**src/rtl/comp_pkg.sv**
```systemverilog
// -----------------------------------------------------------------------------
// comp_pkg
// Shared types and constants for the bit-serial magnitude comparator.
//   state_t  : scan controller states (IDLE, SHIFT, DONE), 2-bit encoding
//   CMP_*    : result flag encodings, packed as {gt, eq, lt}
// -----------------------------------------------------------------------------
package comp_pkg;

    typedef enum logic [1:0] {
        IDLE  = 2'd0,
        SHIFT = 2'd1,
        DONE  = 2'd2
    } state_t;

    // Result flags are kept packed as {gt, eq, lt}; exactly one bit set after a
    // completed compare, all clear before the first one.
    localparam logic [2:0] CMP_NONE = 3'b000;
    localparam logic [2:0] CMP_GT   = 3'b100;
    localparam logic [2:0] CMP_EQ   = 3'b010;
    localparam logic [2:0] CMP_LT   = 3'b001;

    localparam int FLAG_GT_BIT = 2;
    localparam int FLAG_EQ_BIT = 1;
    localparam int FLAG_LT_BIT = 0;

endpackage

```
**src/rtl/comp1bit.sv**
```systemverilog
// -----------------------------------------------------------------------------
// comp1bit
// Combinational one-bit magnitude compare slice (unsigned sense).
// Ports:
//   a, b  in   operand bits
//   gt    out  a > b  (a=1, b=0)
//   eq    out  a == b
//   lt    out  a < b  (a=0, b=1)
// -----------------------------------------------------------------------------
module comp1bit (
    input  logic a,
    input  logic b,
    output logic gt,
    output logic eq,
    output logic lt
);

    assign gt = a & ~b;
    assign lt = ~a & b;
    assign eq = ~(a ^ b);

endmodule

```
**src/rtl/comp_nbit_serial.sv**
```systemverilog
// -----------------------------------------------------------------------------
// comp_nbit_serial
// Bit-serial, MSB-first magnitude comparator for WIDTH-bit operands. A start
// request in IDLE or DONE latches A and B and scans one bit per clock from the
// MSB down, stopping at the first differing bit. done pulses for one cycle when
// the result flags have been updated; the flags then hold until the next
// accepted start.
//
// Parameters:
//   WIDTH  operand width in bits (>= 2)
// Ports:
//   clk    in   rising-edge clock
//   rst    in   asynchronous active-high reset
//   start  in   compare request, honoured only in IDLE or DONE
//   A, B   in   operands, captured on an accepted start
//   busy   out  high while scanning
//   done   out  one-cycle pulse, flags valid/updated
//   AgB    out  A > B
//   AeB    out  A == B
//   AlB    out  A < B
// Configuration:
//   COMP_SIGNED_CMP_EN  when defined, operands are two's complement: the sense
//                       of the MSB comparison is inverted. Lower bits compare
//                       unsigned either way.
// -----------------------------------------------------------------------------
module comp_nbit_serial
    import comp_pkg::*;
#(
    parameter int WIDTH = 4
) (
    input  logic             clk,
    input  logic             rst,
    input  logic             start,
    input  logic [WIDTH-1:0] A,
    input  logic [WIDTH-1:0] B,
    output logic             busy,
    output logic             done,
    output logic             AgB,
    output logic             AeB,
    output logic             AlB
);

    localparam int              CNT_W   = $clog2(WIDTH);
    localparam logic [CNT_W-1:0] IDX_MSB = CNT_W'(WIDTH - 1);

    state_t           state_reg, state_next;
    logic [WIDTH-1:0] a_reg, a_next;
    logic [WIDTH-1:0] b_reg, b_next;
    logic [CNT_W-1:0] idx_reg, idx_next;
    logic [2:0]       flags_reg, flags_next;

    logic slice_gt, slice_eq, slice_lt;
    logic bit_gt, bit_lt;

    // Single slice, fed with the bit currently under the scan index.
    comp1bit u_slice (
        .a  (a_reg[idx_reg]),
        .b  (b_reg[idx_reg]),
        .gt (slice_gt),
        .eq (slice_eq),
        .lt (slice_lt)
    );

`ifdef COMP_SIGNED_CMP_EN
    // Two's complement: a set sign bit means the smaller value, so the MSB
    // decision is swapped. All lower bits keep their unsigned weight.
    logic at_msb;
    assign at_msb = (idx_reg == IDX_MSB);
    assign bit_gt = at_msb ? slice_lt : slice_gt;
    assign bit_lt = at_msb ? slice_gt : slice_lt;
`else
    assign bit_gt = slice_gt;
    assign bit_lt = slice_lt;
`endif

    // State and datapath registers.
    always_ff @(posedge clk or posedge rst) begin
        if (rst) begin
            state_reg <= IDLE;
            a_reg     <= '0;
            b_reg     <= '0;
            idx_reg   <= '0;
            flags_reg <= CMP_NONE;
        end else begin
            state_reg <= state_next;
            a_reg     <= a_next;
            b_reg     <= b_next;
            idx_reg   <= idx_next;
            flags_reg <= flags_next;
        end
    end

    // Next-state and datapath update.
    always_comb begin
        state_next = state_reg;
        a_next     = a_reg;
        b_next     = b_reg;
        idx_next   = idx_reg;
        flags_next = flags_reg;

        unique case (state_reg)
            IDLE, DONE: begin
                if (start) begin
                    // DONE accepts start as well, giving back-to-back compares
                    // with no idle cycle in between.
                    state_next = SHIFT;
                    a_next     = A;
                    b_next     = B;
                    idx_next   = IDX_MSB;
                    flags_next = CMP_NONE;
                end else begin
                    state_next = IDLE;
                end
            end
            SHIFT: begin
                // start is deliberately ignored here; operands are already latched.
                if (bit_gt) begin
                    flags_next = CMP_GT;
                    state_next = DONE;
                end else if (bit_lt) begin
                    flags_next = CMP_LT;
                    state_next = DONE;
                end else if (slice_eq && (idx_reg == '0)) begin
                    flags_next = CMP_EQ;
                    state_next = DONE;
                end else begin
                    idx_next = idx_reg - 1'b1;
                end
            end
            default: begin
                state_next = IDLE;
            end
        endcase
    end

    assign busy = (state_reg == SHIFT);
    assign done = (state_reg == DONE);
    assign AgB  = flags_reg[FLAG_GT_BIT];
    assign AeB  = flags_reg[FLAG_EQ_BIT];
    assign AlB  = flags_reg[FLAG_LT_BIT];

endmodule
```
**config.mk**
```make
export PLATFORM = asap7
export DESIGN_NAME = comp_nbit_serial
export DESIGN_NICKNAME = d
export VERILOG_FILES = /design/src/rtl/comp_pkg.sv /design/src/rtl/comp1bit.sv /design/src/rtl/comp_nbit_serial.sv
export SDC_FILE = /design/constraint.sdc
export NUM_CORES = 1
export LEC_CHECK = 0
export BUFFER_PORTS_ARGS = -buffer_cell BUFx4_ASAP7_75t_R
export CORE_MARGIN = 1
export CORE_UTILIZATION = 50
export CORNER = TC
export DETAILED_ROUTE_END_ITERATION = 8
export PLACE_DENSITY = 0.74
export SLEW_MARGIN = 10
export SYNTH_ARGS = -nofsm -noshare
export SYNTH_HDL_FRONTEND = slang
export SYNTH_SLANG_ARGS = --single-unit
```
**constraint.sdc**
```tcl
# times in ps, capacitances in fF
create_clock -name clk -period 350 [get_ports clk]
set_input_delay 52.5 -clock clk [delete_from_list [all_inputs] [get_ports clk]]
set_output_delay 52.5 -clock clk [all_outputs]
set_load 1 [all_outputs]
```
### Yosys cells after proc, flatten, opt, wreduce, memory -nomap -nowiden

Cells that the tools add are included.

| word-level totals | value |
|---|---|
| logic and storage cells | 47 |
| output and inout port bits | 5 |
| flip-flop bits (word level) | 15 |
| input port bits | 11 |

| cells by class | value |
|---|---|
| muxes and demuxes | 19 |
| bitwise gates (word level) | 6 |
| equality and inequality tests | 7 |
| reductions and logical operators | 8 |
| magnitude comparators | 1 |
| add/sub/neg operators | 1 |

Operator list:

| kind | count |
|---|---|
| $mux W2 | 7 |
| $mux W3 | 4 |
| $ne A2 B2 Y1 const B | 4 |
| $pmux W2 S2 | 2 |
| $pmux W3 S2 | 1 |
| $reduce_and A5 Y1 | 1 |
| $bmux W1 S2 | 2 |
| $logic_not A2 Y1 | 2 |
| $ne A4 B1 Y1 const B | 1 |
| $lt A2 B3 Y1 const B | 1 |
| $mux W1 | 3 |
| $not A1 Y1 | 3 |
| $reduce_and A3 Y1 | 1 |
| $and A1 B1 Y1 | 2 |
| $eq A2 B1 Y1 const B | 1 |
| $eq A2 B2 Y1 const B | 1 |
| $reduce_and A2 Y1 | 1 |
| $reduce_bool A2 Y1 | 1 |
| $reduce_or A2 Y1 | 1 |
| $sub A2 B1 Y2 const B | 1 |
| $logic_and A1 B1 Y1 | 1 |
| $xor A1 B1 Y1 | 1 |

### Logic depth before layout (Yosys ltp)

Gate-level depths: netlist (run 1).

| depth | value |
|---|---|
| depth in word-level cells | 9 |
| mapped depth | 7 |
| mapped depth without buffers | 5 |

### Hierarchy

Synthesis (run 1) repeated with hierarchy kept, for this count alone.

| second synthesis, totals | value |
|---|---|
| cell total of the unflattened synthesis | 85 |
| area, all modules | 11.926 µm² |

By module, submodules not included:

| module | cells each | instances | seq. area each (µm²) | area an instance (µm²) |
|---|---|---|---|---|
| comp_nbit_serial | 81 | 1 | 5.686 | 11.460 |
| comp1bit | 4 | 1 | 0.000 | 0.467 |

### Worst setup path before layout (run 1)

Ideal clock, no wire load.

| path | value |
|---|---|
| kind | register to register |
| start point | register idx_reg[0] |
| end point | register idx_reg[0] |
| buffers on the path | 1 |
| arrival time | 237.8 ps |
| stages on the path, launching flop included | 7 |
| data required time | 322.1 ps |
| setup slack | 84.3 ps |
| cell sequence | DFFASRHQNx1 > INVx1 > OA211x2 > OA211x2 > BUFx6f > OR4x1 > AOI22x1 |

| on the way | value |
|---|---|
| cells in the longest elaborated chain, start to end | 7 |
| elaborated cells on any way between the ends | 21 |

Ends and longest elaborated chain:

| what | RTL line | text |
|---|---|---|
| start: declaration | comp_nbit_serial.sv:49 | `logic [CNT_W-1:0] idx_reg, idx_next;` |
| start signal: assignment | comp_nbit_serial.sv:88 | `idx_reg <= idx_next;` |
| $bmux W1 S2, on equally long branches | comp_nbit_serial.sv:57, comp_nbit_serial.sv:58 |  |
| $mux W1, on equally long branches | comp_nbit_serial.sv:57, comp_nbit_serial.sv:58 |  |
| $xor A1 B1 Y1 | comp1bit.sv:20 | `assign eq = ~(a ^ b);` |
| $not A1 Y1 | comp1bit.sv:20 |  |
| $logic_and A1 B1 Y1 | comp_nbit_serial.sv:123 | `end else if (slice_eq && (idx_reg == '0)) begin` |
| $ne A2 B2 Y1 (no line) | - |  |
| $reduce_and A5 Y1 (no line) | - |  |

Several ways; a longest one is shown, not always the timed one. The select of a mux whose other input is x is not followed.
A chain may end at the register's enable or synchronous reset.

### Final worst setup path (run 1)

| path | value |
|---|---|
| start point | register idx_reg[1] |
| end point | register state_reg[0] |

| on the way | value |
|---|---|
| cells in the longest elaborated chain, start to end | 7 |
| elaborated cells on any way between the ends | 16 |

Ends and longest elaborated chain:

| what | RTL line | text |
|---|---|---|
| $bmux W1 S2 | comp_nbit_serial.sv:57 | `.a (a_reg[idx_reg]),` |
| $mux W1 (implied by the code) | comp_nbit_serial.sv:57 |  |
| $not A1 Y1 | comp1bit.sv:19 | `assign lt = ~a & b;` |
| $and A1 B1 Y1 | comp1bit.sv:19 |  |
| $mux W2 | comp_nbit_serial.sv:120 | `end else if (bit_lt) begin` |
| $mux W2 | comp_nbit_serial.sv:117 | `if (bit_gt) begin` |
| $pmux W2 S2 | comp_nbit_serial.sv:101 | `unique case (state_reg)` |
| end signal: assignment | comp_nbit_serial.sv:85 | `state_reg <= state_next;` |
| end: declaration | comp_nbit_serial.sv:46 | `state_t state_reg, state_next;` |

Several ways; a longest one is shown, not always the timed one. The select of a mux whose other input is x is not followed.

==> results by group, run 1 <==
STA
  – Clk_skew: 2.99 ps
  – Period utilization: 0.830
  – Fin crit period: 290 ps
  – Min Hold Slack: 35.8 ps
  – Worst-Margin Slew: 128 ps
  – Fmax: 3.44 GHz
  – Slew headroom: 0.599
  – TNS Setup: 0 ps
  – RSZ-0062 raised after global routing: false
  – Final Hold Fails: 0
  – Final setup fails: 0
  – Slew Limit Fails: 0

Drt
  – Via density: 5.42
  – Routed wire length: 186 µm
  – Post-route DRC: 0
  – Avg WL per Cell: 1.31 µm
  – Vias: 770
  – Routed wl M4: 8 µm
  – Initial DRC Count: 25
  – ANT nets after route: 0
  – Wl on M2: 72 µm
  – M3 wire len: 95 µm
  – DRT Pass-1 Iters: 3

Layout
  – Multi-input logic area: 5.22 µm²
  – Storage element area: 5.69 µm²
  – # fillers: 130
  – Antenna diodes: 0
  – Final Cell Area: 14.9 µm²
  – Nets: 120
  – Cell Count, Final, Fillers Out: 142
  – Share of cells above drive strength 1: 0.352
  – Synth-to-Final Area Change: 26.7%

Clock network
  – Clk Latency, worst-skew pair: 43 ps
  – Worst-path clk slew: 27 ps
  – CTS buffer count: 3
  – TritonCTS clock tree: built
  – Post-CTS Hold Fix Bufs: 0
  – H-tree lvl count: 1
  – Root Driver: BUFx2
  – CTS Sinks: 15
  – Clock Path Buffers: 2
  – Setup Buffers After CTS: 0
  – Post-CTS sizing: 0

Floorplanning
  – Core region area: 22.1 µm²
  – Number of placement rows: 17
  – Horiz. Die Dim: 6.86 µm
  – DIE HEIGHT: 6.86 µm
  – Die ar.: 47.0 µm²
  – # IOs: 16
  – Initial core utilization: 0.535

Worst setup path
  – CP required: 379 ps
  – Critical Path Max Stage Delay: 97 ps
  – Delay-heaviest family, CP: compound AO/OA/AOI/OAI gates
  – Slowest stage cell, crit path: DFFASRHQNx1
  – Crit start category: register
  – Buffers & Inverters on Critical Path: 1
  – CP max FO: 10
  – Crit path cell chain: INVx1 -> AO211x2 -> AOI211x1 -> NOR2x1 -> AO22x2
  – CP endpoint kind: register
  – Critical path arrival: 319 ps
  – Kind of critical path: reg2reg

Logic synthesis
  – FF+latch count, synth: 15
  – Number of distinct library cells after synthesis: 23
  – Synthesized instance count: 77
  – YS warnings: 1
  – Mapped cell area: 11.8 µm²
  – Seq/Total Area, Yosys: 0.482
  – Post-Syn Area per Cell: 0.153 µm²

Place
  – Placed cell count: 138
  – Detailed Place HPWL: 143 µm
  – GP Congestion: 0.473
  – Post-DP Area: 14.7 µm²
  – PortBufs: 15

Status
  – Outcome: finished, final reports clean

Worst hold path
  – Hold/Removal Path Class: in2reg

Power
  – Pwr/cell area: 19100 nW/µm²
  – Max VDD drop: 7150 µV
  – LEAKAGE: 9.51 nW
  – Total power: 0.000286 W

Global routing
  – Largest net degree at the start of global routing: 17
  – Global-route usage over all layers: 0.0522
  – First-pass GRT wire length: 326 µm
  – Number of global-route vias before repair: 788
  – GRT overflow: 0

Run
  – Max cap viols: 0
==> cells in the mapped netlist, drive strengths merged <==
library cell / n / area, µm²
DFFASRHQN: 15 / 5.69
NAND2: 15 / 1.31
INV: 11 / 0.481
OA21: 8 / 0.816
AND2: 3 / 0.321
BUF: 3 / 0.365
OA211: 3 / 0.350
AND3: 2 / 0.175
AO211: 2 / 0.467
AOI22: 2 / 0.292
NOR2: 2 / 0.175
OAI21: 2 / 0.233
AO21: 1 / 0.0875
AO22: 1 / 0.146
AOI211: 1 / 0.175
AOI21: 1 / 0.117
OA31: 1 / 0.219
OAI22: 1 / 0.146
OR3: 1 / 0.0875
OR4: 1 / 0.102
TIEHI: 1 / 0.0437
==> cell families after synthesis <==
group           after synthesis  synth area share
simple gates                 24             0.184
compound gates               23             0.258
flops                        15             0.482
buf+inv                      14            0.0717
other cells                   1           0.00371
==> power by group <==
| group | leakage [nW] | internal (W) | switching (W) |
|---|---|---|---|
| Sequential | 2.71 | 0.0000850 | 0.0000249 |
| Clock | 0.273 | 0.0000116 | 0.0000157 |
| Combinational | 6.53 | 0.0000720 | 0.0000765 |
==> final cells by class <==
type                       instances  area share
sequential                        15       0.380
multi-input combinational         47       0.349
timing repair buffer              16       0.108
tap                               34      0.0663
tie                               15      0.0439
inverter                          11      0.0322
clock buffer                       4      0.0195
==> worst paths after layout <==
check,depth (start not counted),to,startpoint,slack (ps)
max,5,state_reg[0],idx_reg[1],60
max in group asynchronous,2,a_reg[0],rst,281
min in group asynchronous,2,state_reg[1],rst,43
max reg2reg,5,state_reg[0],idx_reg[1],60
min reg2reg,1,flags_reg[2],flags_reg[2],55
min,2,b_reg[0],B[0],36
==> per-stage QoR <==
step	utilization	worst slack, ps
global route	0.677	49.9
CTS	0.677	61.5
floorplan	-	84.3
detailed placement	0.664	60.0
finish	0.677	59.6
global placement	0.664	68.7
==> per-layer routing <==
layer  global-route usage  part of all wire
M2                  0.110              0.39
M3                  0.102              0.51
M4                 0.0180             0.043
M5                 0.0263             0.048
M6                      0                 0
M7                      0                 0
==> placed cells by master (no fill, tap or decap), drive strengths merged, types with 2 or more instances in the layout <==
cell type and instances:
OA211 3, DFFASRHQN 15, AO211 2, BUF 20, OA21 8, NOR2 2
TIEHI 15, AND2 3, NAND2 15, AOI22 2, OAI21 2, AND3 2
INV 11
==> worst register-to-register path: stages, from the launching register on <==
cell and delay (ps):
DFFASRHQNx1 97, INVx1 31, AO211x2 37, AOI211x1 39
NOR2x1 40, AO22x2 33
Note: power is estimated with default switching activity, not from simulation.
==> inputs of run 2 (changes only) <==
ABC_AREA = 1   (was not set)
PLACE_DENSITY = 0.73   (was 0.74)
clock period = 270 ps   (was 350 ps; I/O delays follow)
==> run 2 against run 1 <==
Compared with the run above: clock-buffer cell count unchanged; cell count increased by 13%; sequential cell count unchanged; non-clock buffer count increased by 3; critical path type unchanged.
==> results by group, run 2 <==
Clock network
  – Post-CTS sizing: 0 (unchanged)
  – CTS Sinks: 15 (unchanged)
  – Clk Latency, worst-skew pair: 43 ps (about the same)
  – TritonCTS clock tree: built
  – CTS buffer count: 3 (unchanged)
  – Worst-path clk slew: 27 ps (about the same)
  – Clock Path Buffers: 2 (unchanged)
  – H-tree lvl count: 1 (unchanged)
  – Root Driver: BUFx2
  – Post-CTS Hold Fix Bufs: 0 (unchanged)
  – Setup Buffers After CTS: 0 (unchanged)

Drt
  – Avg WL per Cell: 1.24 µm (-5.5%)
  – ANT nets after route: 0 (unchanged)
  – Post-route DRC: 0 (unchanged)
  – Vias: 831 (+7.9%)
  – Initial DRC Count: 32 (+28%)
  – DRT Pass-1 Iters: 2 (-1)
  – Via density: 5.19 (-4.2%)
  – Routed wire length: 198 µm (+6.5%)

Power
  – Max VDD drop: 9420 µV (+32%)
  – Comb pwr share: 0.630 (+0.110)
  – Net Sw Power: 0.000222 W (+89%)
  – Reg power frac: 0.291 (-0.093)
  – Pwr/cell area: 26800 nW/µm² (+40%)
  – Sw Share: 0.488 (+0.0783)
  – LEAKAGE: 10.7 nW (+12%)
  – Clock power share: 0.079 (-0.017)
  – Power Internal: 0.000232 W (+38%)

Layout
  – Share of cells above drive strength 1: 0.315 (-0.0373)
  – Antenna diodes: 0 (unchanged)
  – Cell Count, Final, Fillers Out: 160 (+13%)
  – Commonest non-fill, non-tap cells in the layout: 15 x NOR2x1, 15 x DFFASRHQNx1, 15 x TIEHIx1, 15 x BUFx4, 10 x OAI21x1
  – Nets: 136 (+13%)
  – Multi-input logic area: 6.65 µm² (+27%)
  – Synth-to-Final Area Change: 25.3%
  – # fillers: 148 (+14%)
  – Storage element area: 5.69 µm² (unchanged)

Logic synthesis
  – FF+latch count, synth: 15 (unchanged)
  – Seq/Total Area, Yosys: 0.422 (-0.0605)
  – Post-Syn Area per Cell: 0.150 µm² (-2.2%)
  – YS warnings: 1 (unchanged)
  – Mapped cell area: 13.5 µm² (+14%)
  – Synthesized instance count: 90 (+17%)
  – Commonest cells post-synth: 15 x DFFASRHQNx1, 15 x NOR2x1, 10 x OAI21x1, 9 x AO21x1, 9 x NOR2x2
  – Synth area leaders: DFFASRHQNx1 42%, NOR2x1 9.7%, NOR2x2 9.7%
  – Number of distinct library cells after synthesis: 21 (-8.7%)
  – Ys flop type: DFFASRHQNx1
  – Share of flip-flops with an asynchronous set or reset: 1.00 (unchanged)
  – Yosys top cell area share: 0.422 (-0.0605)
  – Cell accounting for the most synthesized area: DFFASRHQNx1

Worst setup path
  – Kind of critical path: reg2reg
  – CP max FO: 7 (-3)
  – CP endpoint kind: register
  – Critical path arrival: 280 ps (-39 ps)
  – CP required: 295 ps (-84 ps)
  – Crit start category: register

Floorplanning
  – Number of placement rows: 18 (+1)
  – Die ar.: 51.7 µm² (+10%)
  – Initial core utilization: 0.541 (+0.00623)
  – DIE HEIGHT: 7.19 µm (+4.9%)
  – Horiz. Die Dim: 7.19 µm (+4.9%)
  – Core region area: 24.9 µm² (+13%)
  – # IOs: 16 (unchanged)

Worst hold path
  – Hold/Removal Path Class: in2reg

STA
  – Fmax: 3.92 GHz (+14%)
  – Fin crit period: 255 ps (-35.2 ps)
  – TNS Setup: 0 ps (unchanged)
  – Final Hold Fails: 0 (unchanged)
  – Worst-Margin Slew: 124 ps (-4.58 ps)
  – Period utilization: 0.945 (+0.116)
  – RSZ-0062 raised after global routing: false
  – Final setup fails: 0 (unchanged)
  – Slew headroom: 0.613 (+0.0143)
  – Clk_skew: 3.69 ps (+0.707 ps)
  – Slew Limit Fails: 0 (unchanged)

Global routing
  – First-pass GRT wire length: 345 µm (+5.8%)
  – Global-route usage over all layers: 0.0542 (+0.00206)
  – Number of global-route vias before repair: 812 (+3.0%)
  – Largest net degree at the start of global routing: 16 (-1)
  – GRT overflow: 0 (unchanged)

Place
  – Detailed Place HPWL: 162 µm (+13%)
  – PortBufs: 15 (unchanged)
  – GP Congestion: 0.494 (+4.4%)
  – Placed cell count: 156 (+13%)

Status
  – Outcome: finished, final reports clean

Run
  – Max cap viols: 0 (unchanged)
-- run 2: cell count changes after synthesis, sizes merged, moves of 3 or more --
cell	previous run	this run
NOR2	2	24
AO21	1	10
OA21	8	0
OAI21	2	10
NAND2	15	8
NAND3	0	3
OA211	3	0
-- run 2: metal layers --
layer	vias to the layer above	GRT usage	routed length (µm)
M1	338	-	-
M2	460	0.114	78
M3	23	0.104	98
M4	10	0.0197	10
M5	0	0.0285	11
M6	0	0	0
M7	-	0	0
-- run 2: worst max-delay path: stages, from the launching register on --
cell	delay (ps)
DFFASRHQNx1	63
BUFx6f	28
INVx11	13
NOR2x2	15
OAI22x1	29
NAND2x2	15
AOI21x1	31
NOR2x2	22
OAI21x1	15
-- run 2: layout make-up --
| class | count | area share |
|---|---|---|
| well taps | 36 | 0.0621 |
| inverters | 10 | 0.0371 |
| tie cells | 15 | 0.0388 |
| clock buffers | 4 | 0.0173 |
| repair buffers | 19 | 0.115 |
| multi-input cells | 61 | 0.393 |
| flip-flops and latches | 15 | 0.336 |
-- run 2: final timing paths --
path                       slack (ps)  cells past startpoint      endpoint         start
max                                15                      8  flags_reg[2]    idx_reg[0]
min                                21                      2      b_reg[3]          B[3]
max reg2reg                        15                      8  flags_reg[2]    idx_reg[0]
min reg2reg                        55                      1  flags_reg[1]  flags_reg[1]
max in group asynchronous         215                      2      b_reg[0]           rst
min in group asynchronous          29                      2      b_reg[2]           rst
-- run 2: logic make-up (layout without fill, tap and decap cells) --
| logic type | Yosys count | in the layout | synth area share |
|---|---|---|---|
| flops | 15 | 15 | 0.422 |
| simple gates | 38 | 38 | 0.310 |
| other cells | 1 | 15 | 0.00324 |
| compound gates | 23 | 23 | 0.183 |
| buf+inv | 13 | 33 | 0.0822 |
-- run 2: power by group through the flow --
stage	clock network [W]	logic (W)	registers [W]
floorplan	0	0.000252	0.000134
global placement	0	0.000283	0.000134
detailed placement	0	0.000287	0.000134
CTS	0.0000365	0.000288	0.000132
global route	0.0000383	0.000301	0.000134
finish	0.0000356	0.000286	0.000132
-- run 2: stage by stage --
step / util / worst slack [ps] / area, µm² / hold WS [ps] / power (W)
6_report: 0.678 / 14.8 / 16.9 / 21.0 / 0.000454
5_1_grt: 0.678 / 6.44 / 16.9 / 18.2 / 0.000473
4_1_cts: 0.678 / 16.3 / 16.9 / 20.5 / 0.000457
3_5_place_dp: 0.666 / 14.4 / 16.6 / 56.9 / 0.000422
3_3_place_gp: 0.666 / 17.4 / 16.6 / 56.5 / 0.000418
2_1_floorplan: - / 14.4 / 14.1 / 48.4 / 0.000386
==> inputs of run 3 (changes only) <==
CORE_UTILIZATION = 45   (was 50)
PLACE_DENSITY = 0.67   (was 0.73)
==> run 3 against run 2 <==
Compared with the run above: sequential share of layout area down 0.37 points; largest power group unchanged; cell count up 1.3%; clock-buffer cell count unchanged; die area up 8.0%; hold slack worse by 0.69 ps; total power up 2.5%; largest cell class unchanged; sequential power about the same; critical path depth unchanged; sequential cell count unchanged; setup slack better by 0.61 ps; register-to-register slack about the same; combinational power about the same.
==> results by group, run 3 (synthesized netlist as in run 2, its figures left out) <==
Status
  – Outcome: finished, final reports clean

STA
  – Slew Limit Fails: 0 (unchanged)
  – Final setup fails: 0 (unchanged)
  – Period utilization: 0.943 (-0.00226)
  – Fmax: 3.93 GHz (+0.24%)
  – Fin crit period: 255 ps (-0.611 ps)
  – TNS Setup: 0 ps (unchanged)
  – Clk_skew: 3.51 ps (-0.189 ps)
  – Worst-Margin Slew: 126 ps (+2.70 ps)
  – Slew headroom: 0.605 (-0.00843)
  – Setup ws final: 15.4 ps (+0.611 ps)
  – RSZ-0062 raised after global routing: false
  – Final Hold Fails: 0 (unchanged)

Clock network
  – CTS buffer count: 3 (unchanged)
  – Post-CTS sizing: 0 (unchanged)
  – Clk Latency, worst-skew pair: 44 ps (about the same)
  – CTS Sinks: 15 (unchanged)
  – Post-CTS Hold Fix Bufs: 0 (unchanged)
  – H-tree lvl count: 1 (unchanged)
  – TritonCTS clock tree: built
  – Root Driver: BUFx2
  – Worst-path clk slew: 28 ps (about the same)
  – Setup Buffers After CTS: 0 (unchanged)
  – Clock Path Buffers: 2 (unchanged)

Worst setup path
  – Most common cell on crit path: NOR2x2
  – CP max FO: 7 (unchanged)
  – Critical Path Max Stage Delay: 64 ps (about the same)
  – Crit path cell chain: BUFx6f -> INVx11 -> NOR2x2 -> OAI22x1 -> NAND2x2 -> AOI21x1 -> NOR2x2 -> OAI21x1
  – CP endpoint kind: register
  – CP required: 296 ps (about the same)
  – Crit start category: register
  – Slowest stage cell, crit path: DFFASRHQNx1
  – Kind of critical path: reg2reg
  – Critical path arrival: 280 ps (about the same)

Layout
  – Commonest non-fill, non-tap cells in the layout: 15 x NOR2x1, 15 x DFFASRHQNx1, 15 x TIEHIx1, 15 x BUFx4, 10 x OAI21x1
  – Share of cells above drive strength 1: 0.315 (unchanged)
  – Synth-to-Final Area Change: 26.7%
  – Antenna diodes: 0 (unchanged)
  – Cell Count, Final, Fillers Out: 162 (+1.3%)
  – Nets: 136 (unchanged)

Floorplanning
  – Die ar.: 55.9 µm² (+8.0%)
  – Initial core utilization: 0.487 (-0.0541)
  – Horiz. Die Dim: 7.47 µm (+3.9%)
  – DIE HEIGHT: 7.47 µm (+3.9%)
  – Core region area: 27.7 µm² (+11%)
  – # IOs: 16 (unchanged)
  – Number of placement rows: 19 (+1)

Global routing
  – GRT overflow: 0 (unchanged)
  – Number of global-route vias before repair: 842 (+3.7%)
  – Global-route usage over all layers: 0.0475 (-0.00670)
  – First-pass GRT wire length: 342 µm (-0.87%)
  – Largest net degree at the start of global routing: 16 (unchanged)

Drt
  – Avg WL per Cell: 1.17 µm (-5.7%)
  – Routed wl M4: 15 µm (+50%)
  – Post-route DRC: 0 (unchanged)
  – Wl on M2: 68 µm (-13%)
  – Routed wire length: 189 µm (-4.5%)
  – ANT nets after route: 0 (unchanged)
  – Initial DRC Count: 7 (-78%)
  – DRT Pass-1 Iters: 2 (unchanged)
  – Via density: 4.99 (-4.0%)
  – Vias: 808 (-2.8%)
  – M3 wire len: 92 µm (-6.1%)

Place
  – Pre-CTS WS: 13.8 ps (-0.642 ps)
  – GP Congestion: 0.465 (-5.9%)
  – Detailed Place HPWL: 159 µm (-1.5%)
  – PortBufs: 15 (unchanged)
  – Placed cell count: 158 (+1.3%)

Power
  – Total power: 0.000465 W (+2.5%)
  – LEAKAGE: 10.9 nW (+2.2%)
  – Max VDD drop: 10100 µV (+7.6%)
  – Pwr/cell area: 27200 nW/µm² (+1.4%)

Run
  – Max cap viols: 0 (unchanged)

Worst hold path
  – Hold/Removal Path Class: in2reg
## run 3: cell types whose count changed in the layout (fill, tap and decap cells not counted)
cell / delta
BUFx10: +1
BUFx2: -1
## run 3: worst max-delay path, delay by kind of cell, from the launching register on
| kind | cells | cell delay, ps |
|---|---|---|
| DFF | 1 | 64 |
| AOI/OAI and AO/OA | 3 | 76 |
| and+or+nand+nor | 3 | 52 |
| buffers and inverters | 2 | 42 |
## run 3: cell type report
class,count,area (µm²)
Inverter,10,0.627
Multi-Input combinational cell,61,6.65
Timing Repair Buffer,19,1.94
Tie cell,15,0.656
Sequential cell,15,5.69
Clock buffer,4,0.423
Fill cell,161,10.6
Tap cell,38,1.11
## run 3: routing by layer
metal | vias to the layer above | part of all wire | GRT usage
M1 | 338 | - | -
M2 | 426 | 0.36 | 0.0914
M3 | 30 | 0.49 | 0.0945
M4 | 12 | 0.079 | 0.0188
M5 | 2 | 0.063 | 0.0288
M6 | 0 | 0 | 0
M7 | - | 0 | 0
## run 3: path summary, 6_finish.rpt
| path | from | endpoint | slack [ps] | cells past startpoint |
|---|---|---|---|---|
| worst min-delay path | A[3] | a_reg[3] | 20 | 2 |
| worst max register to register | idx_reg[0] | flags_reg[0] | 15 | 8 |
| worst min register to register | flags_reg[1] | flags_reg[1] | 55 | 1 |
| max in group asynchronous | rst | a_reg[2] | 214 | 2 |
| worst max-delay path | idx_reg[0] | flags_reg[0] | 15 | 8 |
| min in group asynchronous | rst | a_reg[0] | 27 | 2 |
## run 3: power by group
group	total (W)	switching (W)	internal (W)
Combinational	0.000285	0.000173	0.000112
Clock	0.0000483	0.0000214	0.0000269
Sequential	0.000131	0.0000267	0.000105
Total	0.000465	0.000221	0.000244
## run 3: stage by stage
step / util / area [µm²] / hold WS, ps
2_1_floorplan: - / 14.1 / 48.4
3_3_place_gp: 0.602 / 16.7 / 56.7
3_5_place_dp: 0.602 / 16.7 / 57.2
4_1_cts: 0.617 / 17.1 / 19.1
5_1_grt: 0.617 / 17.1 / 17.3
6_report: 0.617 / 17.1 / 20.4
